[src/rtl/rcc_pkg.sv]
// Shared definitions for the ripple carry counter and its checker.
package rcc_pkg;

  // Width of the observed ripple carry counter.
  localparam int COUNT_W = 4;

  // Checker FSM states.
  typedef enum logic [2:0] {
    IDLE      = 3'd0,
    RST_GRACE = 3'd1,
    RST_HOLD  = 3'd2,
    ANCHOR    = 3'd3,
    TRACK     = 3'd4
  } state_t;

endpackage

[src/rtl/sat_counter.sv]
// Saturating event counter: counts inc pulses and sticks at all-ones.
module sat_counter
  import rcc_pkg::*;
#(
  parameter int W = 8
) (
  input  logic         clk,
  input  logic         reset,
  input  logic         inc,
  output logic [W-1:0] value
);

  localparam logic [W-1:0] MAX_VAL = '1;

  logic [W-1:0] value_reg;

  // Count up on inc, holding at the maximum value instead of wrapping.
  always_ff @(posedge clk) begin
    if (reset) begin
      value_reg <= '0;
    end else if (inc && (value_reg != MAX_VAL)) begin
      value_reg <= value_reg + W'(1);
    end
  end

  assign value = value_reg;

endmodule

[config.mk]
export PLATFORM = ihp-sg13g2
export DESIGN_NAME = sat_counter
export DESIGN_NICKNAME = d
export VERILOG_FILES = /design/src/rtl/rcc_pkg.sv /design/src/rtl/sat_counter.sv
export SDC_FILE = /design/constraint.sdc
export NUM_CORES = 1
export LEC_CHECK = 0
export BUFFER_PORTS_ARGS = -buffer_cell sg13g2_buf_2
export CORE_AREA = 18 18 81 84
export DETAILED_ROUTE_END_ITERATION = 10
export DIE_AREA = 0 0 99 102
export HOLD_SLACK_MARGIN = 0.05
export SLEW_MARGIN = 40
export SYNTH_ARGS = -nofsm -noshare
export SYNTH_HDL_FRONTEND = slang
export SYNTH_SLANG_ARGS = --single-unit
[constraint.sdc]
create_clock -name clk -period 2.05 [get_ports clk]
set_clock_uncertainty 0.05 [all_clocks]
set_input_delay 0.205 -clock clk [delete_from_list [all_inputs] [get_ports clk]]
set_output_delay 0.205 -clock clk [all_outputs]
set_load 0.01 [all_outputs]
[ihp-sg13g2_excerpts/config.mk]
# Excerpt of ihp-sg13g2/config.mk
# A value set with ?= is a default, which the design's own settings replace.
export DONT_USE_CELLS += \
sg13g2_lgcp_1 \
sg13g2_sighold \
sg13g2_slgcp_1 \
sg13g2_dfrbp_2
export CORE_MARGIN ?= 17.5
export PLACE_DENSITY ?= 0.65
export MIN_ROUTING_LAYER    ?= Metal2
export MAX_ROUTING_LAYER    ?= Metal5
[ihp-sg13g2_excerpts/tech.lef]
# Excerpt of ihp-sg13g2/lef/sg13g2_tech.lef
LAYER Metal1
  TYPE ROUTING ;
  DIRECTION HORIZONTAL ;
  PITCH 0.42 ;
  WIDTH 0.16 ;
END Metal1
LAYER Metal2
  TYPE ROUTING ;
  DIRECTION VERTICAL ;
  PITCH 0.48 ;
  WIDTH 0.20 ;
END Metal2
LAYER Metal3
  TYPE ROUTING ;
  DIRECTION HORIZONTAL ;
  PITCH 0.42 ;
  WIDTH 0.20 ;
END Metal3
LAYER Metal4
  TYPE ROUTING ;
  DIRECTION VERTICAL ;
  PITCH 0.48 ;
  WIDTH 0.20 ;
END Metal4
LAYER Metal5
  TYPE ROUTING ;
  DIRECTION HORIZONTAL ;
  PITCH 0.42 ;
  WIDTH 0.20 ;
END Metal5
# Excerpt of ihp-sg13g2/lef/sg13g2_stdcell.lef
SITE CoreSite
  CLASS CORE ;
  SIZE 0.48 BY 3.78 ;
END CoreSite
[ihp-sg13g2_excerpts/setRC.tcl]
# Excerpt of ihp-sg13g2/setRC.tcl
# Resistance in kohm and capacitance in pF, per um of wire. Final timing uses extracted values instead.
set_layer_rc -layer Metal2 -resistance 2.53519E-03 -capacitance 1.69121E-04
set_layer_rc -layer Metal3 -resistance 1.54329E-03 -capacitance 1.82832E-04
set_layer_rc -layer Metal4 -resistance 6.31424E-04 -capacitance 1.66454E-04
set_layer_rc -layer Metal5 -resistance 6.84051E-04 -capacitance 8.57431E-05
set_wire_rc -signal -resistance 2.07259E-03 -capacitance 1.73072E-04
set_wire_rc -clock -resistance 2.48603E-03 -capacitance 1.44812E-04
[ihp-sg13g2_excerpts/cells.lib]
/* Parts of the Liberty data used for synthesis and timing (excerpt, values as in the source).
   Cells: for some kinds of gate, the type with the most instances after synthesis (run 1). It also
   covers part of the worst setup path after layout (run 1). Some of that path's arcs have their
   delay table, with only the index points near the path's slews and loads. Of an arc's conditions,
   only those that set its delay on the path are kept. The other tables are samples, cut to their
   first index points. Everything else is left out. */
/* ihp-sg13g2/lib/sg13g2_stdcell_typ_1p20V_25C.lib */
library (sg13g2_stdcell_typ_1p20V_25C) {
  delay_model : table_lookup;
  capacitive_load_unit (1,pf);
  leakage_power_unit : "1pW";
  time_unit : "1ns";
  voltage_unit : "1V";
  nom_temperature : 25;
  nom_voltage : 1.2;
  operating_conditions (sg13g2_stdcell_typ_1p20V_25C) {
    process : 1;
    temperature : 25;
    voltage : 1.2;
  }
  lu_table_template (TIMING_DELAY_7x7ds1) {
    variable_1 : input_net_transition;
    variable_2 : total_output_net_capacitance;
  }
  power_lut_template (passive_POWER_7x1ds1) {
    variable_1 : input_transition_time;
  }
  cell (sg13g2_a21oi_1) {
    area : 9.072;
    cell_leakage_power : 114.477;
    pin (Y) {
      direction : "output";
      function : "!((A1*A2)+B1)";
    }
    pin (A1) {
      direction : "input";
      capacitance : 0.00301392;
      rise_capacitance : 0.00298592;
      fall_capacitance : 0.00304192;
    }
    pin (A2) {
      direction : "input";
      capacitance : 0.00304949;
      rise_capacitance : 0.00309582;
      fall_capacitance : 0.00300316;
    }
    pin (B1) {
      direction : "input";
      capacitance : 0.00287829;
      rise_capacitance : 0.0029488;
      fall_capacitance : 0.00280779;
    }
  }
  cell (sg13g2_a221oi_1) {
    area : 14.5152;
    pin (Y) {
      direction : "output";
      function : "!((A1*A2)+(B1*B2)+C1)";
      timing () {
        related_pin : "A2";
        timing_sense : negative_unate;
        timing_type : combinational;
        when : "(A1 * B1 * !B2 * !C1)";
        cell_rise (TIMING_DELAY_7x7ds1) {
          index_1 ("0.0186, 0.0966, 0.174");
          index_2 ("0.001, 0.0234, 0.039");
          values ( \
            "0.118621, 0.318279, 0.455509", \
            "0.148888, 0.349803, 0.48724", \
            "0.16945, 0.373222, 0.510878" \
          );
        }
      }
    }
    pin (A1) {
      direction : "input";
      capacitance : 0.00296655;
      rise_capacitance : 0.00294125;
      fall_capacitance : 0.00299185;
    }
    pin (A2) {
      direction : "input";
      capacitance : 0.00300247;
      rise_capacitance : 0.00305076;
      fall_capacitance : 0.00295419;
    }
    pin (B1) {
      direction : "input";
      capacitance : 0.00292453;
      rise_capacitance : 0.00291621;
      fall_capacitance : 0.00293285;
    }
    pin (B2) {
      direction : "input";
      capacitance : 0.00302059;
      rise_capacitance : 0.00308525;
      fall_capacitance : 0.00295594;
    }
    pin (C1) {
      direction : "input";
      capacitance : 0.0028559;
      rise_capacitance : 0.00293337;
      fall_capacitance : 0.00277843;
    }
  }
  cell (sg13g2_and3_1) {
    area : 12.7008;
    cell_leakage_power : 146.662;
    pin (X) {
      direction : "output";
      function : "(A*B*C)";
      timing () {
        related_pin : "B";
        timing_sense : positive_unate;
        timing_type : combinational;
        cell_rise (TIMING_DELAY_7x7ds1) {
          index_1 ("0.0186, 0.0966");
          index_2 ("0.0234, 0.039");
          values ( \
            "0.174572, 0.218677", \
            "0.205969, 0.250111" \
          );
        }
      }
    }
    pin (A) {
      direction : "input";
      capacitance : 0.00253572;
      rise_capacitance : 0.0025286;
      fall_capacitance : 0.00254283;
    }
    pin (B) {
      direction : "input";
      capacitance : 0.00251441;
      rise_capacitance : 0.00255653;
      fall_capacitance : 0.00247229;
    }
    pin (C) {
      direction : "input";
      capacitance : 0.00252248;
      rise_capacitance : 0.00257661;
      fall_capacitance : 0.00246835;
    }
  }
  cell (sg13g2_dfrbpq_1) {
    area : 48.9888;
    cell_leakage_power : 510.516;
    pin (Q) {
      direction : "output";
      function : "IQ";
      timing () {
        related_pin : "CLK";
        timing_sense : non_unate;
        timing_type : rising_edge;
        cell_rise (TIMING_DELAY_7x7ds1) {
          index_1 ("0.0186, 0.0966, 0.174");
          index_2 ("0.001, 0.0234, 0.039");
          values ( \
            "0.156312, 0.221556, 0.264872", \
            "0.193883, 0.259702, 0.303134", \
            "0.219552, 0.28525, 0.328671" \
          );
        }
      }
    }
    pin (CLK) {
      direction : "input";
      capacitance : 0.00276968;
      rise_capacitance : 0.00296935;
      fall_capacitance : 0.00253673;
      internal_power () {
        rise_power (passive_POWER_7x1ds1) {
          index_1 ("0.0186, 0.0966, 0.174");
          values ( \
            "0.0110468, 0.0106605, 0.0106869" \
          );
        }
      }
    }
    pin (D) {
      direction : "input";
      capacitance : 0.00141962;
      rise_capacitance : 0.00140953;
      fall_capacitance : 0.00142972;
    }
    pin (RESET_B) {
      direction : "input";
      capacitance : 0.00508666;
      rise_capacitance : 0.00509659;
      fall_capacitance : 0.00507838;
    }
    ff (IQ,IQN) {
      clear : "RESET_B'";
      clocked_on : "CLK";
      next_state : "D";
    }
  }
  cell (sg13g2_nand3_1) {
    area : 9.072;
    cell_leakage_power : 87.1848;
    pin (Y) {
      direction : "output";
      function : "!(A*B*C)";
      timing () {
        related_pin : "C";
        timing_sense : negative_unate;
        timing_type : combinational;
        cell_fall (TIMING_DELAY_7x7ds1) {
          index_1 ("0.0966, 0.174");
          index_2 ("0.001, 0.0234, 0.039");
          values ( \
            "0.0828929, 0.223763, 0.317191", \
            "0.099889, 0.250183, 0.344842" \
          );
        }
      }
    }
    pin (A) {
      direction : "input";
      capacitance : 0.00287977;
      rise_capacitance : 0.00291574;
      fall_capacitance : 0.0028438;
    }
    pin (B) {
      direction : "input";
      capacitance : 0.00300949;
      rise_capacitance : 0.00311491;
      fall_capacitance : 0.00290407;
    }
    pin (C) {
      direction : "input";
      capacitance : 0.00297917;
      rise_capacitance : 0.00310025;
      fall_capacitance : 0.00285809;
    }
  }
  cell (sg13g2_nor3_1) {
    area : 9.072;
    cell_leakage_power : 95.0841;
    pin (Y) {
      direction : "output";
      function : "!(A+B+C)";
    }
    pin (A) {
      direction : "input";
      capacitance : 0.00301098;
      rise_capacitance : 0.00297013;
      fall_capacitance : 0.00305182;
    }
    pin (B) {
      direction : "input";
      capacitance : 0.00302226;
      rise_capacitance : 0.00301265;
      fall_capacitance : 0.00303188;
    }
    pin (C) {
      direction : "input";
      capacitance : 0.00289876;
      rise_capacitance : 0.00297618;
      fall_capacitance : 0.00282134;
    }
  }
}
Cells and area after synthesis (run 1), for the excerpt's cell types:

Instances and area
* dfrbpq_1: number 8, total area 391.9 sq um
* a21oi_1: number 7, total area 63.5 sq um
* nand3_1: number 4, total area 36.3 sq um
* and3_1: number 3, total area 38.1 sq um
* nor3_1: number 3, total area 27.2 sq um
* a221oi_1: number 1, total area 14.5 sq um
* types not in the excerpt (11): number 18, total area 197.8 sq um
* total: number 44, total area 769.3 sq um

Cell delays on the worst setup path of the routed design (run 1):

With extracted wires. A load is pins plus wire; the timer also models wire resistance, so a delay can differ from the table's value at that load.

* path type: reg2reg
* clock arrival at the launching flip-flop: 0.1511 ns

Arcs
* dfrbpq_1: timing arc CLK->Q, edges rise->rise, wire delay to the input 0.0000 ns, input transition 0.0489 ns, output load 0.0189 pF, arc delay 0.2230 ns
* and3_1: timing arc B->X, edges rise->rise, wire delay to the input 0.0002 ns, input transition 0.0842 ns, output load 0.0349 pF, arc delay 0.2333 ns
* nand3_1: timing arc C->Y, edges rise->fall, wire delay to the input 0.0003 ns, input transition 0.1517 ns, output load 0.0044 pF, arc delay 0.1172 ns
* a221oi_1: timing arc A2->Y, edges fall->rise, wire delay to the input 0.0000 ns, input transition 0.0751 ns, output load 0.0036 pF, arc delay 0.1641 ns

* data arrival time: 0.8892 ns
* required time: 2.0056 ns
* path slack: 1.1164 ns

==> results of run 1 <==
-- per-stage QoR --
step	cell area, sq um	util
floorplan	820	-
global placement	864	0.215
detailed placement	864	0.215
CTS	891	0.222
global route	891	0.222
finish	891	0.222
-- metal layers --
| metal | track usage | vias to the layer above | part of all wire |
|---|---|---|---|
| Metal2 | 0.0447 | 154 | 0.51 |
| Metal5 | 0 | - | 0 |
| Metal4 | 0 | 0 | 0 |
| Metal3 | 0.0386 | 0 | 0.49 |
| Metal1 | - | 195 | - |
-- power breakdown --
part / internal [mW] / switching (mW)
Combinational: 0.00404 / 0.00701
Sequential: 0.214 / 0.00217
Clock: 0.0289 / 0.0317
Total: 0.247 / 0.0409
-- worst reg2reg max path, delay by kind of cell (launching register included) --
kind             cells  stage delay (ns)
AND/OR/NAND/NOR      2             0.35
flip-flops           1             0.22
AO/OA/AOI/OAI        1             0.16
-- worst max path at each step --
stage | end | slack, ns | start
floorplan | value[6] | 1.20 | value[2]
global placement | value[4] | 1.12 | inc
detailed placement | value[4] | 1.09 | inc
CTS | value[4] | 1.12 | value[1]
global route | value[4] | 1.03 | value[1]
finish | value[4] | 1.12 | value[1]
-- final cells by class --
cell class / count / area share
Clock buffer: 3 / 0.0305
Tie cell: 8 / 0.0652
Timing Repair Buffer: 10 / 0.102
Inverter: 3 / 0.0183
Multi-Input combinational cell: 30 / 0.344
Sequential cell: 8 / 0.440
-- synthesized netlist by cell type --
library cell,number,area [sq um]
nor3_1,3,27.2
mux2_1,1,18.1
a21oi_1,7,63.5
and3_1,3,38.1
dfrbpq_1,8,392
nand4_1,2,21.8
nor2b_1,1,9.07
inv_1,3,16.3
nand2_1,1,7.26
o21ai_1,2,18.1
and2_1,1,9.07
and4_1,2,29.0
a221oi_1,1,14.5
tiehi,1,7.26
buf_8,2,47.2
nor2_1,2,14.5
nand3_1,4,36.3
-- placed cells by master, fill, tap and decap left out --
| master | n |
|---|---|
| buf_2 | 13 |
| dfrbpq_1 | 8 |
| tiehi | 8 |
| a21oi_1 | 7 |
| nand3_1 | 4 |
| inv_1 | 3 |
| and3_1 | 3 |
| nor3_1 | 3 |
| nor2_1 | 2 |
| nand4_1 | 2 |
| and4_1 | 2 |
| o21ai_1 | 2 |
| a221oi_1 | 1 |
| and2_1 | 1 |
| nor2b_1 | 1 |
| mux2_1 | 1 |
| nand2_1 | 1 |
-- kinds of logic (layout without fill, tap and decap cells) --
group	Yosys count	after routing	synth area share
and+or+nand+nor	19	19	0.250
AOI/OAI and AO/OA	10	10	0.125
buffers and inverters	5	16	0.0825
muxes	1	1	0.0236
other	1	8	0.00943
DFF	8	8	0.509
==> results.toml, run 1 <==
[outcome]
outcome = "complete, no violations"

[floorplan]
num_io_pins = 11
die_x_um = 99
nWellTaps = 0
core_sq_um = 4010
die_area_sq_um = 10100
fp.dieH_um = 102
initial_utilization = 0.192
row_count = 17

[worst_setup_path]
end_kind = "flip-flop"
crit_fanout = 8
r2r-end = "value[4]"
critPathTopFamily = "simple AND/OR/NAND/NOR gates"
r2r_start = "value[1]"
path_cells = "and3_1 > nand3_1 > a221oi_1"
required_ns = 2.01
start_kind = "flip-flop"
cp.depth = 3
reg2reg_slack_ns = 1.12
worstPathBufferInverterCount = 0
r2r_cells = 3
cp_slowest_cell = "and3_1"
critPathMaxStageDelay_ns = 0.23
critical_path_class = "flip-flop to flip-flop"
cp.arrival_ns = 0.89

[layout]
insertedDiodeCount = 0
ff_latch_area_sq_um = 392
fillers = 301
final_cells = 62
multi_input_area_sq_um = 307
drive_gt1_frac = 0.210
fin_nets = 67
largest_reg_flops = 8
syn2layout_area_growth_pct = 15.8

[logic_synthesis]
seq_area_frac_synth = 0.509
syn_inst = 44
synth_seq_cells = 8
netlist_area_sq_um = 769
synth_cell_types = 17
synth_warnings = 1
postSynthAreaPerCell_sq_um = 17.5

[clock_tree]
cts_buffers = 3
htree_levels = 1
hold_buffers = 0
cts_sinks = 8
root_buffer = "buf_2"
clock_latency_ns = 0.15
cts_resized = 0
clk_path_buf_depth = 2
postCtsSetupBuffers = 0
cts_tree = "done"
path_clk_slew_ns = 0.05

[timing]
rsz0062_at_grt = "false"
slew_headroom = 0.940
drv_slew = 0
hold_ws_ns = 0.178
finalSetupTns_ns = 0
hold_viol_final = 0
drv_fanout = 0
min_period_ns = 0.934
tightest_slew_ns = 0.152
worst_slack_ns = 1.12
min_period_over_period = 0.455
setup_violations = 0
fmaxAchievable_mhz = 1070

[place]
dp_slack_ns = 1.09
gp_congestion = 0.498
dp_cells = 59
dp_hpwl_mm = 1.05
portBuffers = 10

[power_and_ir_drop]
ir_drop_mv = 2.31
p_total_mw = 0.288
p_per_area_nw_per_um2 = 323
leakage_nw = 194

[route]
wl_metal4_um = 0
viasPerCell = 5.63
metal2_length_um = 671
dr.pass1.iters = 3
wl_metal3_um = 647
final_antenna_net_count = 0
first_iter_violations = 24
vias = 349
drc = 0
routedWlPerCell_um = 21.3
postRouteWirelength_mm = 1.32

[global_routing]
antenna_found_initial = 0
grt-ovfl-total = 0
grt_first_pass_wirelength_mm = 2.17
first_global_vias = 376
grtUsageTotal = 0.0208
grt_max_degree = 9

[job]
drv_cap = 0

[worst_hold_path]
hold_class = "primary input to flip-flop"
worstHoldPathCells = 2
holdCritStartpoint = "reset"
min_to = "value[7]"
(Power assumes the default switching activity.)
==> run 2, diff against run 1 <==
Clock period 2.05 ns to 0.8 ns, I/O delays scaled along.
==> run 2 against run 1 <==
  * The run now ends with setup timing unresolved
  * Global-route usage up 0.32 points
  * Via count up 16%
  * Register-to-register slack worse by 1.1 ns
  * Critical path depth up 1
  * Non-clock buffer count up 14
  * Clock power rose to 3.0 times the previous value
  * Sequential power rose to 2.6 times the previous value
  * Combinational power rose to 3.8 times the previous value
  * Count of clock-buffer cells in the layout up 1
  * Sequential cell count unchanged
  * Design area up 17%
  * Worst setup slack worse by 1.1 ns
  * Critical path type unchanged
  * Largest cell class unchanged
  * Highest routed layer is now Metal4
==> results.toml, run 2 (same netlist as run 1, synthesis figures left out) <==
[timing]
slew_headroom = 0.951
drv_slew = 0
drv_fanout = 0
fmaxAchievable_mhz = 1220
min_period_over_period = 1.02
tightest_slew_ns = 0.122
min_period_ns = 0.819
rsz0062_at_grt = "true"
setup_violations = 2
hold_viol_final = 0
worst_slack_ns = -0.0188

[worst_setup_path]
crit_fanout = 8
start_kind = "flip-flop"
critPathTopFamily = "simple AND/OR/NAND/NOR gates"
worstPathBufferInverterCount = 1
cp.arrival_ns = 0.82
critPathMaxStageDelay_ns = 0.19
critical_path_class = "flip-flop to flip-flop"
end_kind = "flip-flop"
cp_slowest_cell = "dfrbpq_2"
required_ns = 0.80
path_cells = "and3_2 > buf_1 > and4_1 > nor3_1"

[route]
wl_metal4_um = 21
wl_metal3_um = 689
dr.pass1.iters = 4
first_iter_violations = 54
drc = 0
postRouteWirelength_mm = 1.55
vias = 405
viasPerCell = 5.26
metal2_length_um = 838
final_antenna_net_count = 0
routedWlPerCell_um = 20.1

[global_routing]
grt-ovfl-total = 0
grt_max_degree = 9
first_global_vias = 410
grt_first_pass_wirelength_mm = 2.48
antenna_found_initial = 0
grtUsageTotal = 0.0240

[clock_tree]
path_clk_slew_ns = 0.05
cts_tree = "done"
clock_latency_ns = 0.16
clk_path_buf_depth = 2
cts_buffers = 3
htree_levels = 1
cts_sinks = 8
root_buffer = "buf_2"

[power_and_ir_drop]
ir_drop_mv = 3.39
p_total_mw = 0.779
p_per_area_nw_per_um2 = 750
leakage_nw = 187

[floorplan]
nWellTaps = 0
initial_utilization = 0.192
die_x_um = 99
row_count = 17
core_sq_um = 4010
num_io_pins = 11
die_area_sq_um = 10100
fp.dieH_um = 102

[layout]
drive_gt1_frac = 0.351
multi_input_area_sq_um = 321
postLayoutCellArea_sq_um = 1040
final_cells = 77
fin_nets = 81
syn2layout_area_growth_pct = 35.1
layout_common_cells = "buf_2 (15), buf_1 (12), tiehi (8), a21oi_1 (7), dfrbpq_2 (7)"
insertedDiodeCount = 0
fillers = 289
ff_latch_area_sq_um = 405
final_common_cell = "buf_2"
largest_reg_flops = 8

[place]
portBuffers = 10
place_area_sq_um = 947
dp_cells = 69
dp_slack_ns = -0.0391
dp_hpwl_mm = 1.19
gp_congestion = 0.495

[outcome]
violations = "setup timing"
outcome = "finished with violations"

[job]
drv_cap = 0

[worst_hold_path]
hold_class = "primary input to flip-flop"
==> run 2: cell types whose count changed in the layout (fill, tap and decap cells not counted), sizes merged <==
cell and change:
buf +14, dlygate4sd3 +1
==> run 2: metrics by stage <==
step,utilization,hold WS [ns],setup TNS [ns]
floorplan,-,0.0827,-0.0180
global placement,0.236,0.217,-0.0343
detailed placement,0.236,0.219,-0.0807
CTS,0.249,0.157,-0.0218
global route,0.259,0.172,-0.332
finish,0.259,0.169,-0.0270
==> run 2: worst min-delay path, delay by kind of cell <==
kind / cells / cell delay [ns]
buffers and inverters: 2 / 0.14
AOI/OAI and AO/OA: 2 / 0.12
==> run 2: routing by layer <==
metal,up-vias,GRT usage,part of all wire
Metal5,-,0,0
Metal4,0,0,0.014
Metal3,10,0.0431,0.44
Metal2,172,0.0536,0.54
Metal1,223,-,-
==> run 2: worst paths after layout <==
check / startpoint / endpoint / slack [ns] / depth (start not counted)
worst min-delay path: inc / value[0] / 0.17 / 4
worst max register to register: value[1] / value[5] / -0.02 / 4
worst max-delay path: value[1] / value[5] / -0.02 / 4
worst min register to register: value[4] / value[4] / 0.35 / 3
==> run 2: timing repair <==
item                       in CTS  in global routing
setup endpoints to repair       5                  8
setup buffers                   0                  3
hold buffers                    1                  0
hold endpoints to repair        3                  0
resized for setup               3                  5
pin swaps                       3                  4
==> run 2: cell type report <==
class	instances	share of cell area
clock buffer	4	0.0332
inverter	3	0.0157
multi-input combinational	30	0.309
sequential	8	0.389
tie	8	0.0558
timing repair buffer	24	0.197
==> run 2: where the power goes <==
part	total [mW]	switching, mW	internal (mW)
logic	0.0422	0.0251	0.0171
clock network	0.185	0.0964	0.0883
registers	0.552	0.00191	0.550
==> run 3, diff against run 2 <==
Settings changed: ABC_AREA set to 1.
==> run 3 against run 2 <==
  * The run still ends with setup timing unresolved
  * First-iteration DRC count is 31% lower
  * Register-to-register slack worse by 0.14 ns
  * Sequential cell count stayed put
  * Synthesized area is 2.6% higher
  * Power is 1.1% higher
  * Sequential share of layout area is 3.0 points lower
  * Clock power is 2% lower
  * Die area stayed put
  * Non-clock buffer count is 1 higher
  * Largest cell class unchanged
  * Highest routed layer unchanged
==> results.toml, run 3 <==
[route]
postRouteWirelength_mm = 1.53
routedWlPerCell_um = 17.0
viasPerCell = 4.79
final_antenna_net_count = 0
vias = 431
first_iter_violations = 37
wl_metal3_um = 718
dr.pass1.iters = 4
wl_metal4_um = 8
metal2_length_um = 803
drc = 0

[worst_setup_path]
start_kind = "flip-flop"
cpMostUsedCell = "nand2_2"
critPathMaxStageDelay_ns = 0.21
end_kind = "flip-flop"
worstPathBufferInverterCount = 0
path_cells = "nand2_2 > nor3_2 > nand4_1 > nand2_2 > nand2_1 > a21oi_1"
critPathTopFamily = "simple AND/OR/NAND/NOR gates"
cp_slowest_cell = "dfrbpq_2"
crit_fanout = 7
cp.arrival_ns = 0.94
required_ns = 0.78
critical_path_class = "flip-flop to flip-flop"

[timing]
hold_viol_final = 0
setup_violations = 8
drv_fanout = 0
tightest_slew_ns = 0.148
min_period_ns = 0.957
fmaxAchievable_mhz = 1050
slew_headroom = 0.941
hold_ws_ns = 0.0485
finalSetupTns_ns = -1.13
min_period_over_period = 1.20
drv_slew = 0
rsz0062_at_grt = "true"
worst_slack_ns = -0.157

[logic_synthesis]
postSynthAreaPerCell_sq_um = 14.6
seq_area_frac_synth = 0.497
netlist_area_sq_um = 789
yosysTopAreaCell = "dfrbpq_1"
synth_common_cells = "nand2_1 (10), dfrbpq_1 (8), inv_1 (8), a21oi_1 (7), nand3_1 (5)"
synth_area_leaders = "dfrbpq_1 (50%), nand2_1 (9.2%), a21oi_1 (8.0%), nand3_1 (5.7%), inv_1 (5.5%)"
synthFlopType = "dfrbpq_1"
synth_seq_cells = 8
yosysTopAreaCellShare = 0.497
syn_inst = 54
synth_most_common_cell = "nand2_1"
synth_warnings = 1
synth_cell_types = 14

[global_routing]
first_global_vias = 428
metal4_usage = 0
metal3_usage = 0.0435
antenna_found_initial = 0
grt.busiest_layer = "Metal2"
grt_max_degree = 8
grtUsageTotal = 0.0237
grt_first_pass_wirelength_mm = 2.52
grt-ovfl-total = 0
grtUsagemetal2 = 0.0517

[power_and_ir_drop]
netSwitchingPower_mw = 0.127
p_int_mw = 0.661
ir_drop_mv = 4.71
p_total_mw = 0.788
leakage_nw = 182
p_comb_frac = 0.065
switching_share = 0.161
p_per_area_nw_per_um2 = 708
seqPwrFrac = 0.706
p_clk_frac = 0.229

[floorplan]
initial_utilization = 0.197
core_sq_um = 4010
row_count = 17
die_area_sq_um = 10100
nWellTaps = 0
die_x_um = 99
fp.dieH_um = 102
num_io_pins = 11

[layout]
largest_reg_flops = 8
final_common_cell = "buf_1"
fillers = 291
ff_latch_area_sq_um = 399
drive_gt1_frac = 0.289
insertedDiodeCount = 0
fin_nets = 94
layout_common_cells = "buf_1 (15), buf_2 (13), inv_1 (8), nand2_1 (8), tiehi (8)"
syn2layout_area_growth_pct = 40.9
multi_input_area_sq_um = 368

[place]
gp_congestion = 0.470
portBuffers = 10
dp_hpwl_mm = 1.21

[outcome]
outcome = "finished with violations"
violations = "setup timing"

[clock_tree]
path_clk_slew_ns = 0.05
cts_tree = "done"
cts_buffers = 3
clock_latency_ns = 0.16
cts_sinks = 8
root_buffer = "buf_2"
clk_path_buf_depth = 2
htree_levels = 1

[worst_hold_path]
hold_class = "primary input to flip-flop"

[job]
drv_cap = 0
-- run 3: area by class of cell --
| cell class | count | share of cell area |
|---|---|---|
| multi-input combinational | 37 | 0.331 |
| timing repair buffer | 25 | 0.188 |
| sequential | 8 | 0.359 |
| tie | 8 | 0.0522 |
| inverter | 8 | 0.0392 |
| clock buffer | 4 | 0.0310 |
-- run 3: kinds of logic after synthesis --
| kind of cell | Yosys count | synth area share |
|---|---|---|
| compound gates | 8 | 0.0920 |
| xor+xnor | 3 | 0.0552 |
| buf+inv | 8 | 0.0552 |
| flops | 8 | 0.497 |
| other cells | 1 | 0.00920 |
| simple gates | 26 | 0.292 |
-- run 3: worst register-to-register path: stages (launching register included) --
cell and delay [ns]:
dfrbpq_2 0.21, nand2_2 0.06, nor3_2 0.09, nand4_1 0.16
nand2_2 0.12, nand2_1 0.07, a21oi_1 0.08
-- run 3: power by group through the flow --
| stage | combinational [mW] | sequential (mW) | clock, mW |
|---|---|---|---|
| floorplan | 0.0210 | 0.566 | 0 |
| global route | 0.0589 | 0.555 | 0.207 |
| global placement | 0.0468 | 0.564 | 0 |
| finish | 0.0514 | 0.556 | 0.181 |
| detailed placement | 0.0477 | 0.564 | 0 |
| CTS | 0.0480 | 0.555 | 0.187 |
-- run 3: final timing paths --
path	from	to	slack, ns	cells after the start
setup / recovery	value[1]	value[2]	-0.16	6
hold / removal	reset	value[3]	0.05	2
setup reg to reg	value[1]	value[2]	-0.16	6
hold reg to reg	value[5]	value[5]	0.31	2
-- run 3: layer usage --
metal / up-vias / share of wire
Metal1: 247 / -
Metal2: 182 / 0.52
Metal3: 2 / 0.47
Metal4: 0 / 0.0052
Metal5: - / 0
-- run 3: timing repair --
item                                   in CTS  in global routing
hold buffers                                0                  1
pin swaps                                   2                  2
endpoints found under the hold margin       0                  1
setup buffers                               1                  0
resized for setup                           1                  4
setup endpoints to repair                   8                  8
-- run 3: per-stage QoR --
stage,cells,util,setup WS (ns),cell area (sq um)
after floorplan,61,-,-0.201,847
after global placement,84,0.257,-0.148,1030
after detailed placement,84,0.257,-0.162,1030
after CTS,89,0.270,-0.159,1080
after global routing,90,0.277,-0.249,1110
final,90,0.277,-0.157,1110
